==> src/rtl/mcore_pkg.sv <==
// Shared types and constants for the pixel write combiner.
// pwc_state_t : controller states
// PWC_BE_FULL : byte-enable value of a completely written word
package mcore_pkg;

    typedef enum logic [2:0] {
        IDLE    = 3'd0,
        HOLD    = 3'd1,
        FLUSH   = 3'd2,
        RD_REQ  = 3'd3,
        RD_WAIT = 3'd4
    } pwc_state_t;

    localparam logic [3:0] PWC_BE_FULL = 4'hF;

    // Overwrite only the bytes of the held word that the new write enables.
    function automatic logic [31:0] pwc_merge(input logic [31:0] held,
                                              input logic [31:0] wdata,
                                              input logic [3:0]  be);
        logic [31:0] res;
        res = held;
        for (int i = 0; i < 4; i++) begin
            if (be[i]) res[8*i +: 8] = wdata[8*i +: 8];
        end
        return res;
    endfunction

endpackage

==> src/rtl/pwc_timeout_ctr.sv <==
// Idle timeout for a held write. Down-counter reloaded whenever the combiner
// is not sitting idle in HOLD; expire_o fires on the last idle cycle so the
// FSM enters FLUSH exactly FLUSH_TIMEOUT cycles after HOLD was entered.
// Only built when PIX_WR_COMB_TIMEOUT_EN is defined.
module pwc_timeout_ctr #(
    parameter int FLUSH_TIMEOUT = 16
) (
    input  logic clk_i,
    input  logic rst_i,
    input  logic hold_idle_i,
    output logic expire_o
);

    localparam int              CNT_W = $clog2(FLUSH_TIMEOUT + 1);
    localparam logic [CNT_W-1:0] LOAD  = CNT_W'(FLUSH_TIMEOUT);
    localparam logic [CNT_W-1:0] TC    = CNT_W'(1);

    logic [CNT_W-1:0] cnt_q, cnt_d;

    // Count down while idle in HOLD, reload otherwise.
    always_comb begin
        cnt_d = LOAD;
        if (hold_idle_i) cnt_d = cnt_q - TC;
    end

    // Counter register.
    always_ff @(posedge clk_i or posedge rst_i) begin
        if (rst_i) cnt_q <= LOAD;
        else       cnt_q <= cnt_d;
    end

    assign expire_o = hold_idle_i && (cnt_q == TC);

endmodule

==> src/rtl/pix_wr_combiner.sv <==
// Pixel write combiner: merges partial upstream writes to the same 32-bit
// word into one downstream write, tracks outstanding downstream writes and
// serialises reads behind them.
// Optional idle flush timeout: define PIX_WR_COMB_TIMEOUT_EN.
//
// state   | meaning
// --------+-----------------------------------------------------
// IDLE    | buffer empty
// HOLD    | one word buffered, merging same-word writes
// FLUSH   | buffered write on dn, waiting for dn_gnt
// RD_REQ  | read forwarded on dn, waiting for dn_gnt
// RD_WAIT | waiting for the read response, passed straight through
module pix_wr_combiner
    import mcore_pkg::*;
#(
    parameter int DATA_WIDTH         = 32,
    parameter int ADDR_WIDTH         = 32,
    parameter int FLUSH_TIMEOUT      = 16,
    parameter int MAX_WR_OUTSTANDING = 3
) (
    input  logic                  aclk,
    input  logic                  areset,
    input  logic                  up_req,
    input  logic [ADDR_WIDTH-1:0] up_addr,
    input  logic                  up_we,
    input  logic [DATA_WIDTH-1:0] up_wdata,
    input  logic [3:0]            up_be,
    output logic                  up_gnt,
    output logic                  up_rsp_valid,
    output logic [DATA_WIDTH-1:0] up_rsp_rdata,
    output logic                  up_rsp_error,
    output logic                  dn_req,
    output logic [ADDR_WIDTH-1:0] dn_addr,
    output logic                  dn_we,
    output logic [DATA_WIDTH-1:0] dn_wdata,
    output logic [3:0]            dn_be,
    input  logic                  dn_gnt,
    input  logic                  dn_rsp_valid,
    input  logic [DATA_WIDTH-1:0] dn_rsp_rdata,
    input  logic                  dn_rsp_error,
    input  logic                  flush_i,
    output logic                  idle_o,
    output logic                  wr_err_o
);

    localparam int               CNT_W  = $clog2(MAX_WR_OUTSTANDING + 1);
    localparam logic [CNT_W-1:0] WR_MAX = CNT_W'(MAX_WR_OUTSTANDING);
    localparam logic [CNT_W-1:0] ONE    = CNT_W'(1);

    pwc_state_t            state_q, state_d;
    logic [ADDR_WIDTH-3:0] word_q, word_d;
    logic [DATA_WIDTH-1:0] data_q, data_d;
    logic [3:0]            be_q, be_d;
    logic [CNT_W-1:0]      wr_out_q, wr_out_d;
    logic                  rsp_pend_q, rsp_pend_d;
    logic                  wr_err_q, wr_err_d;

    logic gnt;
    logic tmo;
    logic same_word;
    logic wr_issue;
    logic wr_rsp;

    assign same_word = (up_addr[ADDR_WIDTH-1:2] == word_q);

`ifdef PIX_WR_COMB_TIMEOUT_EN
    logic hold_idle;
    assign hold_idle = (state_q == HOLD) && !up_req;

    pwc_timeout_ctr #(
        .FLUSH_TIMEOUT(FLUSH_TIMEOUT)
    ) u_timeout_ctr (
        .clk_i      (aclk),
        .rst_i      (areset),
        .hold_idle_i(hold_idle),
        .expire_o   (tmo)
    );
`else
    logic unused_flush_timeout;
    assign unused_flush_timeout = (FLUSH_TIMEOUT != 0);
    assign tmo = 1'b0;
`endif

    // Next-state, buffer update and downstream drive.
    always_comb begin
        state_d  = state_q;
        word_d   = word_q;
        data_d   = data_q;
        be_d     = be_q;
        gnt      = 1'b0;
        dn_req   = 1'b0;
        dn_we    = 1'b0;
        dn_addr  = '0;
        dn_wdata = '0;
        dn_be    = '0;
        case (state_q)
            IDLE: begin
                if (up_req) begin
                    if (up_we) begin
                        gnt     = 1'b1;
                        word_d  = up_addr[ADDR_WIDTH-1:2];
                        data_d  = up_wdata;
                        be_d    = up_be;
                        state_d = HOLD;
                    end else if (wr_out_q == '0) begin
                        state_d = RD_REQ;
                    end
                end
            end
            HOLD: begin
                if (be_q == PWC_BE_FULL) begin
                    state_d = FLUSH;
                end else if (up_req && up_we && same_word) begin
                    // merge wins; a coincident flush or timeout follows next cycle
                    gnt    = 1'b1;
                    data_d = pwc_merge(data_q, up_wdata, up_be);
                    be_d   = be_q | up_be;
                    if (flush_i || tmo) state_d = FLUSH;
                end else if (flush_i || tmo || up_req) begin
                    state_d = FLUSH;
                end
            end
            FLUSH: begin
                dn_req   = (wr_out_q != WR_MAX);
                dn_we    = 1'b1;
                dn_addr  = {word_q, 2'b00};
                dn_wdata = data_q;
                dn_be    = be_q;
                if (dn_req && dn_gnt) state_d = IDLE;
            end
            RD_REQ: begin
                dn_req   = up_req && !up_we;
                dn_addr  = up_addr;
                dn_wdata = up_wdata;
                dn_be    = up_be;
                if (dn_req && dn_gnt) begin
                    gnt     = 1'b1;
                    state_d = RD_WAIT;
                end else if (!dn_req) begin
                    state_d = IDLE;
                end
            end
            RD_WAIT: begin
                if (dn_rsp_valid) state_d = IDLE;
            end
            default: state_d = IDLE;
        endcase
    end

    // Outstanding-write bookkeeping and write-response generation.
    always_comb begin
        wr_issue   = (state_q == FLUSH) && dn_req && dn_gnt;
        wr_rsp     = dn_rsp_valid && (wr_out_q != '0) && (state_q != RD_WAIT);
        wr_out_d   = wr_out_q;
        if (wr_issue && !wr_rsp)      wr_out_d = wr_out_q + ONE;
        else if (!wr_issue && wr_rsp) wr_out_d = wr_out_q - ONE;
        wr_err_d   = wr_err_q | (wr_rsp & dn_rsp_error);
        rsp_pend_d = gnt && up_we;
    end

    // State and datapath registers.
    always_ff @(posedge aclk or posedge areset) begin
        if (areset) begin
            state_q    <= IDLE;
            word_q     <= '0;
            data_q     <= '0;
            be_q       <= '0;
            wr_out_q   <= '0;
            rsp_pend_q <= 1'b0;
            wr_err_q   <= 1'b0;
        end else begin
            state_q    <= state_d;
            word_q     <= word_d;
            data_q     <= data_d;
            be_q       <= be_d;
            wr_out_q   <= wr_out_d;
            rsp_pend_q <= rsp_pend_d;
            wr_err_q   <= wr_err_d;
        end
    end

    // up_gnt is combinational from up_req, so it is masked during reset.
    assign up_gnt       = gnt && !areset;
    assign up_rsp_valid = rsp_pend_q || ((state_q == RD_WAIT) && dn_rsp_valid);
    assign up_rsp_rdata = (state_q == RD_WAIT) ? dn_rsp_rdata : '0;
    assign up_rsp_error = (state_q == RD_WAIT) && dn_rsp_valid && dn_rsp_error;
    assign idle_o       = areset || ((state_q == IDLE) && (wr_out_q == '0) && !up_req);
    assign wr_err_o     = wr_err_q;

endmodule

==> config.mk <==
export PLATFORM = asap7
export DESIGN_NAME = pix_wr_combiner
export DESIGN_NICKNAME = d
export VERILOG_FILES = /design/src/rtl/mcore_pkg.sv /design/src/rtl/pwc_timeout_ctr.sv /design/src/rtl/pix_wr_combiner.sv
export SDC_FILE = /design/constraint.sdc
export NUM_CORES = 1
export LEC_CHECK = 0
export BUFFER_PORTS_ARGS = -buffer_cell BUFx2_ASAP7_75t_R
export CAP_MARGIN = 25
export CORE_MARGIN = 1
export CORE_UTILIZATION = 40
export CORNER = BC
export DETAILED_ROUTE_END_ITERATION = 12
export GPL_ROUTABILITY_DRIVEN = 0
export PLACE_DENSITY = 0.76
export SLEW_MARGIN = 20
export SYNTH_ARGS = -nofsm -noshare
export SYNTH_HDL_FRONTEND = slang
export SYNTH_HIERARCHICAL = 1
export SYNTH_MINIMUM_KEEP_SIZE = 0
export SYNTH_SLANG_ARGS = --single-unit
==> constraint.sdc <==
# times in ps, capacitances in fF
create_clock -name aclk -period 370 [get_ports aclk]
set_input_delay 74 -clock aclk [delete_from_list [all_inputs] [get_ports aclk]]
set_output_delay 74 -clock aclk [all_outputs]
set_load 2 [all_outputs]
Word-level counts from Yosys, hierarchy flattened
Cells that the tools add are included.

Muxes and demuxes: 40. Add/subtract/negate cells: 2. Bitwise logic cells: 3. Equal/unequal tests: 22. Reductions and logical operators: 37.

Operators with widths (count): $pmux 32 s2 (3); $mux 32 (5); $mux 3 (11); $mux 8 (4); $eq 30x30->1 (1); $reduce_and 6->1 (4); $ne 2x2->1 const B (11); $logic_and 1x1->1 (17); $mux 4 (4); $pmux 4 s2 (2); $pmux 3 s5 (1); $ne 3x3->1 const B (3); $ne 4x4->1 const B (2); $reduce_and 7->1 (1); $eq 3x2->1 const B (2); $mux 1 (6); $reduce_bool 2->1 (3); $logic_not 1->1 (5); $reduce_and 5->1 (1); $eq 4x4->1 const B (1); $mux 2 (2); $or 4x4->4 (1); $eq 3x1->1 const B (1); $eq 3x3->1 const B (1); other kinds (10) (12).

Register bits after elaboration: 73. Output and inout port bits: 107. Logic and storage cells: 114.

Depth between registers and ports, before layout
Gate-level depths: netlist of the first run.

Depth in word-level cells: 9. Depth in mapped cells: 7. Gate-level depth less buffers: 6.

Least setup slack after synthesis of the first run
No wires, ideal clock.

Path kind: input to output. Start: in areset. End: out up_gnt. Arrival: 269.2 ps. Stages on the path: 2. Data required time: 296.0 ps. Path slack: 26.8 ps. Path through: INVx1 -> AND2x2.

Cells in the longest elaborated chain, start to end: 2.

Ends and longest elaborated chain: start: declaration (RTL line pix_wr_combiner.sv:22) `input logic areset,`; $logic_not 1->1 (RTL line pix_wr_combiner.sv:183) `assign up_gnt = gnt && !areset;`; $logic_and 1x1->1 (RTL line pix_wr_combiner.sv:183); end: declaration (RTL line pix_wr_combiner.sv:28) `output logic up_gnt,`.

Every way passes these cells.

Final worst setup path of the first run
Start: reg word_q[18]. End: out up_gnt.

Cells in the longest elaborated chain, start to end: 6.

Ends and longest elaborated chain: start: declaration (RTL line pix_wr_combiner.sv:51) `logic [ADDR_WIDTH-3:0] word_q, word_d;`; start signal: assignment (RTL line pix_wr_combiner.sv:173) `word_q <= word_d;`; $eq 30x30->1 (RTL line pix_wr_combiner.sv:64) `assign same_word = (up_addr[ADDR_WIDTH-1:2] == word_q);`; $logic_and 1x1->1 (RTL line pix_wr_combiner.sv:113) `end else if (up_req && up_we && same_word) begin`; $mux 1 (RTL line pix_wr_combiner.sv:113); $mux 1 (RTL line pix_wr_combiner.sv:111) `if (be_q == PWC_BE_FULL) begin`; $pmux 1 s3 (RTL line pix_wr_combiner.sv:96) `case (state_q)`; $logic_and 1x1->1 (RTL line pix_wr_combiner.sv:183).

Every way passes these cells.

==> reports/qor.txt, run 1 <==
signed area change from the synthesized netlist to the final layout: 30.08%
crit-path max FO: 6
CTS clock-pin slew for the worst setup and hold paths: 17 ps
fraction of final layout cells sized beyond drive strength 1: 0.4658
fraction of power consumed by sequential logic: 0.322
RSZ-0062 raised after global routing: false
M3 wire length: 820 um
class of the tightest hold or removal check: in -> async
floorplan die height: 15.48 um
clock buffer count from CTS: 9
synth unique cells: 31
Critical path buffers and inverters: 1
Total Routing Usage GR: 0.09164
drt first pass iters: 3
Post CTS Setup Buffer Count: 0
count of final setup violators: 0
clock network fraction of design power: 0.104
Mapped Cells: 528
largest net degree at the start of global routing: 70
final hold viol count: 0
cell with the most instances after synthesis: INVx1
count of inserted antenna diode cells: 0
kind of critical path: reg -> out
routed wl M4: 207 um
number of maximum-capacitance constraint violations: 0
highest cell delay on the worst timing path: 56 ps
cell-by-cell listing of the critical path: AO22x1, OR5x1, OR4x1, NOR3x1, AO32x1, AND2x2, BUFx2
Root Buffer: BUFx4
async set-reset flop share out of synthesis: 1.000
Power per Cell Area: 20,850 nW/um^2
cell family with the largest share of critical-path delay: simple AND/OR/NAND/NOR gates
Nets: 908
peak supply drop: 5095 uV
worst endpoint data arrival time: 275 ps
total length of routed wires: 1.832 mm
final-layout worst hold slack: 27.24 ps
via count: 6,078
count of state elements after synthesis: 73
grt total ovfl: 0
Mapped Area: 72.70 um^2
CTS H-Tree Depth: 3
share of total power consumed by net switching: 0.3859
via-per-instance ratio: 6.746
Int Power: 0.001211 W
worst-case headroom to the max-slew limit: 0.4879
number of remaining DRC errors: 0
leakage power: 48.16 nW
wire length of the first global-routing pass: 2.846 mm
clock latency at the later pin of the worst-skew pair: 48 ps
worst-case clock buffer depth: 2
Final period util: 0.9431
share of synthesized area occupied by flip-flops and latches: 0.3807
net switching power: 0.0007610 W
HPWL after detailed placement: 1.393 mm
critical path endpoint category: output pin
M2 routed wirelength after detailed routing: 642 um
Clock Sinks: 73
count of cells resized by post-cts repair: 0
Least-Margin Pin Slew: 163.9 ps
Fmax: 2.866 GHz
Critical Path Source Type: flip-flop
number of nets with antenna violations after routing: 0
final critical delay including setup and external delays: 349.0 ps
combinational power share: 0.574
total of buffers placed on input and output ports: 214
required time worst endpoint: 296 ps
final count of pins violating max slew: 0
placeable core region: 177.9 um^2
biggest area contributors in the synthesized netlist: DFFASRHQNx1 (38%), AO22x1 (13%), NAND2x1 (7.2%), OA21x2 (6.2%), OA22x2 (4.8%)
hold buffer count at cts: 0
leading cell types by count after synthesis: INVx1 (79), DFFASRHQNx1 (73), AO22x1 (71)
DRC violation total after the first TritonRoute iteration: 137
slowest CP cell: DFFASRHQNx1
YS warnings: 32
result of the run: completed
effective utilization at floorplan: 0.4087
number of top-level design ports: 215
final-layout setup total negative slack: 0 ps
mean instance size in the synthesized netlist: 0.1377 um^2
routed length per placed instance: 2.033 um
number of global-route vias before repair: 5,590
die area: 239.7 um^2
commonest register cell after synthesis: DFFASRHQNx1
clock tree from TritonCTS: done
library cell with the largest summed area after synthesis: DFFASRHQNx1
Clock Skews: 3.524 ps
number of rows in the core area: 49
die boundary width: 15.48 um
share of the synthesized area in the top cell type: 0.3807
## placed cells by master (no fill, tap or decap), types with 2 or more instances in the layout
cell / synthesis / layout
XOR2x2: 2 / 2
DFFASRHQNx1: 73 / 73
BUFx2: 33 / 214
OA22x2: 24 / 24
AOI21x1: 2 / 2
INVx1: 79 / 78
AND2x2: 37 / 37
OR5x1: 5 / 5
AND3x1: 9 / 9
AOI211x1: 3 / 3
OR4x1: 15 / 14
AO22x1: 71 / 71
XNOR2x2: 21 / 21
TIEHIx1: 1 / 73
OA21x2: 44 / 44
OR2x2: 2 / 2
OAI22x1: 2 / 2
BUFx8: 0 / 2
AND5x2: 3 / 3
OA31x2: 2 / 2
AO21x1: 8 / 8
INVx3: 0 / 2
AND5x1: 2 / 2
AO32x1: 5 / 5
BUFx4: 0 / 9
NAND2x1: 60 / 60
NOR2x1: 5 / 5
BUFx3: 0 / 6
OAI21x1: 4 / 4
OR3x1: 11 / 11
## registers in the layout, summed over array words and instances, names as in the netlist
signal,count
state_q,3
rsp_pend_q,1
be_q,4
data_q,32
wr_out_q,2
wr_err_o,1
word_q,30
## power groups by stage
stage               combinational [W]  clock [W]  sequential [W]
floorplan                    0.000854          0        0.000625
detailed placement            0.00113          0        0.000643
CTS                           0.00114   0.000209        0.000635
global route                  0.00118   0.000218        0.000645
finish                        0.00113   0.000206        0.000634
global placement              0.00113          0        0.000641
## layout make-up
cell class	instances	area, um^2
Timing Repair Buffer	222	16.59
Tie cell	73	3.193
Tap cell	98	2.858
Clock buffer	12	1.502
Fill cell	993	83.32
Inverter	79	3.470
Multi-Input combinational cell	342	39.13
Sequential cell	73	27.67
Clock inverter	2	0.1458
## path summary, 6_finish.rpt
path	startpoint	end	slack, ps	depth (start not counted)
setup / recovery	word_q[18]	up_gnt	21	7
hold / removal	areset	data_q[1]	27	2
setup reg to reg	state_q[2]	state_q[1]	107	6
hold reg to reg	wr_err_o	wr_err_o	38	1
max in group asynchronous	areset	data_q[30]	245	4
min in group aclk	wr_err_o	wr_err_o	38	1
## kinds of logic (layout without fill, tap and decap cells)
group,count (synthesis),count (layout),share of synthesized area
AO/OA/AOI/OAI,167,167,0.2874
XOR/XNOR,24,24,0.05315
buffers and inverters,112,315,0.08063
flip-flops,73,73,0.3807
other,1,73,0.0006017
AND/OR/NAND/NOR,151,151,0.1976
## per-layer routing
layer | vias to the layer above | part of all wire | GRT usage
M1 | 2306 | - | -
M2 | 3161 | 0.35 | 0.1982
M3 | 447 | 0.45 | 0.1679
M4 | 164 | 0.11 | 0.03653
M5 | 0 | 0.088 | 0.05145
M6 | 0 | 0 | 0
M7 | - | 0 | 0
## stage by stage
| step | instance area [um^2] | std cells | util | power, W | worst slack [ps] |
|---|---|---|---|---|---|
| final | 94.57 | 901 | 0.5316 | 0.001972 | 21.04 |
| after global routing | 94.57 | 901 | 0.5316 | 0.002047 | 10.42 |
| after CTS | 94.25 | 900 | 0.5298 | 0.001979 | 19.80 |
| after detailed placement | 92.60 | 886 | 0.5205 | 0.001773 | 35.36 |
| after global placement | 92.60 | 886 | 0.5205 | 0.001768 | 35.10 |
| after floorplan | 75.85 | 600 | - | 0.001479 | 26.81 |
No activity file was read; power rests on OpenSTA's default activity.
==> run 2, diff against run 1 <==
--- a/config.mk
+++ b/config.mk
@@ -7,12 +7,14 @@
 export LEC_CHECK = 0
 export BUFFER_PORTS_ARGS = -buffer_cell BUFx2_ASAP7_75t_R
 export CAP_MARGIN = 25
+export CELL_PAD_IN_SITES_DETAIL_PLACEMENT = 0
+export CELL_PAD_IN_SITES_GLOBAL_PLACEMENT = 1
 export CORE_MARGIN = 1
-export CORE_UTILIZATION = 40
+export CORE_UTILIZATION = 39
 export CORNER = BC
 export DETAILED_ROUTE_END_ITERATION = 12
 export GPL_ROUTABILITY_DRIVEN = 0
-export PLACE_DENSITY = 0.76
+export PLACE_DENSITY = 0.87
 export SLEW_MARGIN = 20
 export SYNTH_ARGS = -nofsm -noshare
 export SYNTH_HDL_FRONTEND = slang
==> run 2 against run 1 <==
  * Via count increased by 1.3%
  * Clock power up 7%
  * Hold slack improved by 10 ps
==> reports/qor.txt, run 2 (synthesis results as in run 1) <==
leakage power: 48.10 nW (-0.14%)
Filler cells: 966 (-2.7%)
cell-by-cell listing of the critical path: AO22x1, OR5x1, OR4x1, NOR3x1, AO32x1, AND2x2, BUFx2
hold buffer count at cts: 0 (unchanged)
highest layer used for signal routing: M5
effective utilization at floorplan: 0.3957 (-0.01294)
kind of critical path: reg -> out
Clock Sinks: 73 (unchanged)
combinational power share: 0.571 (-0.003)
crit-path max FO: 6 (unchanged)
worst slack after detailed placement: 34.89 ps (-0.4710 ps)
slowest CP cell: DFFASRHQNx1
most common library cell in the layout ignoring fill and taps: BUFx2
Total Routing Usage GR: 0.09351 (+0.001872)
number of flip-flops under the largest register name: 32 (unchanged)
final critical delay including setup and external delays: 352.9 ps (+3.942 ps)
Final period util: 0.9538 (+0.01065)
Power per Cell Area: 21,050 nW/um^2 (+0.93%)
fin worst setup slack: 17.10 ps (-3.942 ps)
class of the tightest hold or removal check: reg -> reg
clock network fraction of design power: 0.110 (+0.006)
M2 routed wirelength after detailed routing: 672 um (+4.7%)
number of rows in the core area: 50 (+2.0%)
critical path endpoint category: output pin
required time worst endpoint: 296 ps (about the same)
Post CTS Setup Buffer Count: 0 (unchanged)
number of remaining DRC errors: 0 (unchanged)
Nets: 907 (-0.11%)
via-per-instance ratio: 6.819 (+1.1%)
Least-Margin Pin Slew: 164.7 ps (+0.8621 ps)
Fmax: 2.834 GHz (-1.1%)
count of final setup violators: 0 (unchanged)
worst-case headroom to the max-slew limit: 0.4852 (-0.002694)
Most flops, register: data_q
total length of routed wires: 1.911 mm (+4.3%)
via count: 6,158 (+1.3%)
wire length of the first global-routing pass: 2.958 mm (+3.9%)
count of cells resized by post-cts repair: 0 (unchanged)
total area of sequential cells: 27.67 um^2 (unchanged)
Critical Path Source Type: flip-flop
clock buffer count from CTS: 9 (unchanged)
number of global-route vias before repair: 6,038 (+8.0%)
placeable core region: 183.7 um^2 (+3.3%)
net switching power: 0.0007674 W (+0.84%)
result of the run: completed
clock latency at the later pin of the worst-skew pair: 48 ps (about the same)
fraction of power consumed by sequential logic: 0.319 (-0.003)
CTS clock-pin slew for the worst setup and hold paths: 18 ps (about the same)
RSZ-0062 raised after global routing: false
largest net degree at the start of global routing: 70 (unchanged)
worst-case clock buffer depth: 2 (unchanged)
Top Registers: data_q x32, word_q x30, be_q x4
count of inserted antenna diode cells: 0 (unchanged)
most used cells in the layout excluding fill and tap cells: BUFx2 (216), INVx1 (78), DFFASRHQNx1 (73), TIEHIx1 (73), AO22x1 (71)
routed length per placed instance: 2.116 um (+4.1%)
Int Power: 0.001224 W (+1.1%)
M3 wire length: 877 um (+7.0%)
HPWL after detailed placement: 1.471 mm (+5.6%)
total of buffers placed on input and output ports: 214 (unchanged)
CTS H-Tree Depth: 3 (unchanged)
grt total ovfl: 0 (unchanged)
routed wl M4: 201 um (-2.9%)
Clock Skews: 3.361 ps (-0.1629 ps)
final hold viol count: 0 (unchanged)
floorplan die height: 15.65 um (+1.1%)
drt first pass iters: 5 (+2)
die area: 245.0 um^2 (+2.2%)
DRC violation total after the first TritonRoute iteration: 154 (+12%)
final count of pins violating max slew: 0 (unchanged)
signed area change from the synthesized netlist to the final layout: 30.16% (about the same)
worst endpoint data arrival time: 279 ps (+4 ps)
share of total power consumed by net switching: 0.3853 (-0.0005839)
highest cell delay on the worst timing path: 57 ps (about the same)
number of maximum-capacitance constraint violations: 0 (unchanged)
peak supply drop: 4253 uV (-17%)
fraction of final layout cells sized beyond drive strength 1: 0.4658 (unchanged)
final-layout setup total negative slack: 0 ps (unchanged)
clock tree from TritonCTS: done
multi-input logic area: 39.13 um^2 (unchanged)
die boundary width: 15.65 um (+1.1%)
Root Buffer: BUFx4
number of nets with antenna violations after routing: 0 (unchanged)
number of top-level design ports: 215 (unchanged)
run 2: final timing paths:
kind	cells after the start	startpoint	slack [ps]	to
setup / recovery	7	word_q[18]	17	up_gnt
hold / removal	1	wr_err_o	37	wr_err_o
setup reg to reg	6	state_q[2]	108	state_q[1]
hold reg to reg	1	wr_err_o	37	wr_err_o
max in group asynchronous	4	areset	253	word_q[13]
min in group asynchronous	3	areset	54	rsp_pend_q
run 2: through the flow:
stage          instance area, um^2  instances  total power (W)  hold slack [ps]    util
2_1_floorplan                75.85        600         0.001479            35.91       -
5_1_grt                      94.62        903         0.002067            36.33  0.5151
6_report                     94.62        903         0.001992            37.33  0.5151
3_5_place_dp                 92.83        888         0.001779            37.33  0.5053
3_3_place_gp                 92.51        887         0.001766            37.31  0.5036
4_1_cts                      94.62        903         0.001999            37.51  0.5151
run 2: final cells by class:
| type | count | share of cell area |
|---|---|---|
| Tie cell | 73 | 0.03374 |
| Inverter | 79 | 0.03667 |
| Sequential cell | 73 | 0.2924 |
| Tap cell | 100 | 0.03082 |
| Clock inverter | 1 | 0.0009245 |
| Clock buffer | 14 | 0.01803 |
| Timing Repair Buffer | 221 | 0.1738 |
| Multi-Input combinational cell | 342 | 0.4136 |
run 2: power groups by stage:
stage	Sequential (W)	Clock, W	Combinational (W)
after floorplan	0.000625	0	0.000854
after global placement	0.000640	0	0.00113
after detailed placement	0.000642	0	0.00114
after CTS	0.000635	0.000223	0.00114
after global routing	0.000645	0.000232	0.00119
final	0.000635	0.000220	0.00114
run 2: metal layers:
metal  GRT usage  vias up
M2        0.1984     3246
M3        0.1803      442
M4       0.03349      163
M6             0        0
M5       0.04787        0
M1             -     2307
M7             0        -
run 2: worst max-delay path: cells and delay by family (launching register included):
family                 cells  cell delay [ps]
and+or+nand+nor            4              101
DFF                        1               57
buffers and inverters      1               15
AOI/OAI and AO/OA          2               57
==> run 3, diff against run 2 <==
--- a/config.mk
+++ b/config.mk
@@ -12,6 +12,7 @@
 export CORE_MARGIN = 1
 export CORE_UTILIZATION = 39
 export CORNER = BC
+export CTS_BUF_LIST = BUFx4_ASAP7_75t_R BUFx8_ASAP7_75t_R BUFx16f_ASAP7_75t_R
 export DETAILED_ROUTE_END_ITERATION = 12
 export GPL_ROUTABILITY_DRIVEN = 0
 export PLACE_DENSITY = 0.87
==> constraint.sdc (replaced) <==
# times in ps, capacitances in fF
create_clock -name aclk -period 370 [get_ports aclk]
set_input_delay 18.5 -clock aclk [delete_from_list [all_inputs] [get_ports aclk]]
set_output_delay 18.5 -clock aclk [all_outputs]
set_load 2 [all_outputs]
==> run 3 against run 2 <==
  * Cell count grew 14%
  * Utilization up 4.8 points
  * Highest routed layer unchanged
  * Die area unchanged
==> reports/qor.txt, run 3 (synthesis results as in run 1) <==
final count of pins violating max slew: 0 (unchanged)
leakage power: 53.11 nW (+10%)
number of remaining DRC errors: 0 (unchanged)
RSZ-0062 raised after global routing: false
worst slack after detailed placement: 113.6 ps (+78.75 ps)
drt first pass iters: 4 (-1)
placeable core region: 183.7 um^2 (unchanged)
count of inserted antenna diode cells: 0 (unchanged)
number of maximum-capacitance constraint violations: 0 (unchanged)
peak supply drop: 4993 uV (+17%)
Critical Path Source Type: flip-flop
via count: 6,918 (+12%)
Clock Sinks: 73 (unchanged)
number of nets with antenna violations after routing: 0 (unchanged)
Least-Margin Pin Slew: 157.8 ps (-6.948 ps)
wire length of the first global-routing pass: 3.177 mm (+7.4%)
final critical delay including setup and external delays: 312.0 ps (-40.92 ps)
Final period util: 0.8432 (-0.1106)
kind of critical path: reg -> out
most common library cell in the layout ignoring fill and taps: BUFx2
routed length per placed instance: 1.952 um (-7.8%)
crit-path max FO: 41 (+35)
Top Registers: data_q x32, word_q x30, be_q x4
CTS H-Tree Depth: 3 (unchanged)
worst reg2reg setup slack: 107 ps (about the same)
Power per Cell Area: 19,190 nW/um^2 (-8.8%)
worst endpoint data arrival time: 293 ps (+15 ps)
clock latency at the later pin of the worst-skew pair: 49 ps (about the same)
worst-case clock buffer depth: 2 (unchanged)
die area: 245.0 um^2 (unchanged)
signed area change from the synthesized netlist to the final layout: 42.32%
DRC violation total after the first TritonRoute iteration: 138 (-10%)
fraction of final layout cells sized beyond drive strength 1: 0.5402 (+0.07444)
effective utilization at floorplan: 0.3957 (unchanged)
die boundary width: 15.65 um (unchanged)
number of rows in the core area: 50 (unchanged)
largest net degree at the start of global routing: 70 (unchanged)
clock buffer count from CTS: 9 (unchanged)
CTS clock-pin slew for the worst setup and hold paths: 19 ps (about the same)
overall power of the completed layout: 0.001985 W (-0.32%)
critical path endpoint category: output pin
result of the run: completed
worst-case headroom to the max-slew limit: 0.5069 (+0.02171)
fin worst setup slack: 58.01 ps (+40.92 ps)
Root Buffer: BUFx4
Most flops, register: data_q
total length of routed wires: 2.016 mm (+5.5%)
total of buffers placed on input and output ports: 214 (unchanged)
number of top-level design ports: 215 (unchanged)
clock tree from TritonCTS: done
HPWL after detailed placement: 1.467 mm (-0.31%)
most used cells in the layout excluding fill and tap cells: BUFx2 (345), INVx1 (78), DFFASRHQNx1 (73), TIEHIx1 (73), AO22x1 (71)
Fmax: 3.205 GHz (+13%)
count of cells resized by post-cts repair: 0 (unchanged)
count of final setup violators: 0 (unchanged)
number of global-route vias before repair: 6,726 (+11%)
number of flip-flops under the largest register name: 32 (unchanged)
class of the tightest hold or removal check: in -> async
Clock Skews: 3.600 ps (+0.2384 ps)
grt total ovfl: 0 (unchanged)
final-layout setup total negative slack: 0 ps (unchanged)
via-per-instance ratio: 6.697 (-1.8%)
final hold viol count: 0 (unchanged)
Nets: 1,037 (+14%)
required time worst endpoint: 352 ps (+55 ps)
floorplan die height: 15.65 um (unchanged)
Total Routing Usage GR: 0.09946 (+0.005949)
[run 3: critical path, stage by stage (launching register included)]
cell         delay, ps
DFFASRHQNx1         57
INVx1               23
AND3x1              78
BUFx6f              38
AO22x1              20
BUFx2               16
[run 3: worst paths after layout]
check / endpoint / startpoint / cells past startpoint
min in group aclk: word_q[6] / up_addr[8] / 3
min reg2reg: wr_err_o / wr_err_o / 1
min: state_q[2] / areset / 3
max in group asynchronous: word_q[21] / areset / 4
max: dn_wdata[27] / state_q[1] / 5
max reg2reg: state_q[1] / state_q[1] / 6
[run 3: where the power goes]
part	internal, W	total [W]	switching, W
Combinational	0.000632	0.00118	0.000543
Clock	0.0000656	0.000175	0.000109
Sequential	0.000502	0.000635	0.000133
[run 3: timing repair]
action                    in CTS  in global routing
hold buffers                 128                  3
setup buffers                  0                  0
hold endpoints to repair     103                  3
[run 3: through the flow]
step / utilization / hold WS [ps] / area, um^2 / std cells
finish: 0.5632 / 1.985 / 103.5 / 1033
global route: 0.5632 / 0.5457 / 103.5 / 1033
floorplan: - / 23.05 / 75.85 / 600
detailed placement: 0.5039 / 36.21 / 92.57 / 887
global placement: 0.5039 / 35.92 / 92.57 / 887
CTS: 0.5620 / 0.02603 / 103.2 / 1030
[run 3: layout make-up]
type,instances,area [um^2]
Clock buffer,9,0.9185
Clock inverter,6,0.4228
Fill cell,972,80.25
Inverter,79,3.470
Multi-Input combinational cell,342,39.13
Sequential cell,73,27.67
Tap cell,100,2.916
Tie cell,73,3.193
Timing Repair Buffer,351,25.73
[run 3: metal layers]
layer	vias to the layer above	routed length [um]	GRT usage	share of wire
M1	2566	-	-	-
M2	3674	679	0.2038	0.34
M3	516	999	0.2084	0.50
M4	162	202	0.03687	0.10
M5	0	135	0.03498	0.067
M6	0	0	0	0
M7	-	0	0	0
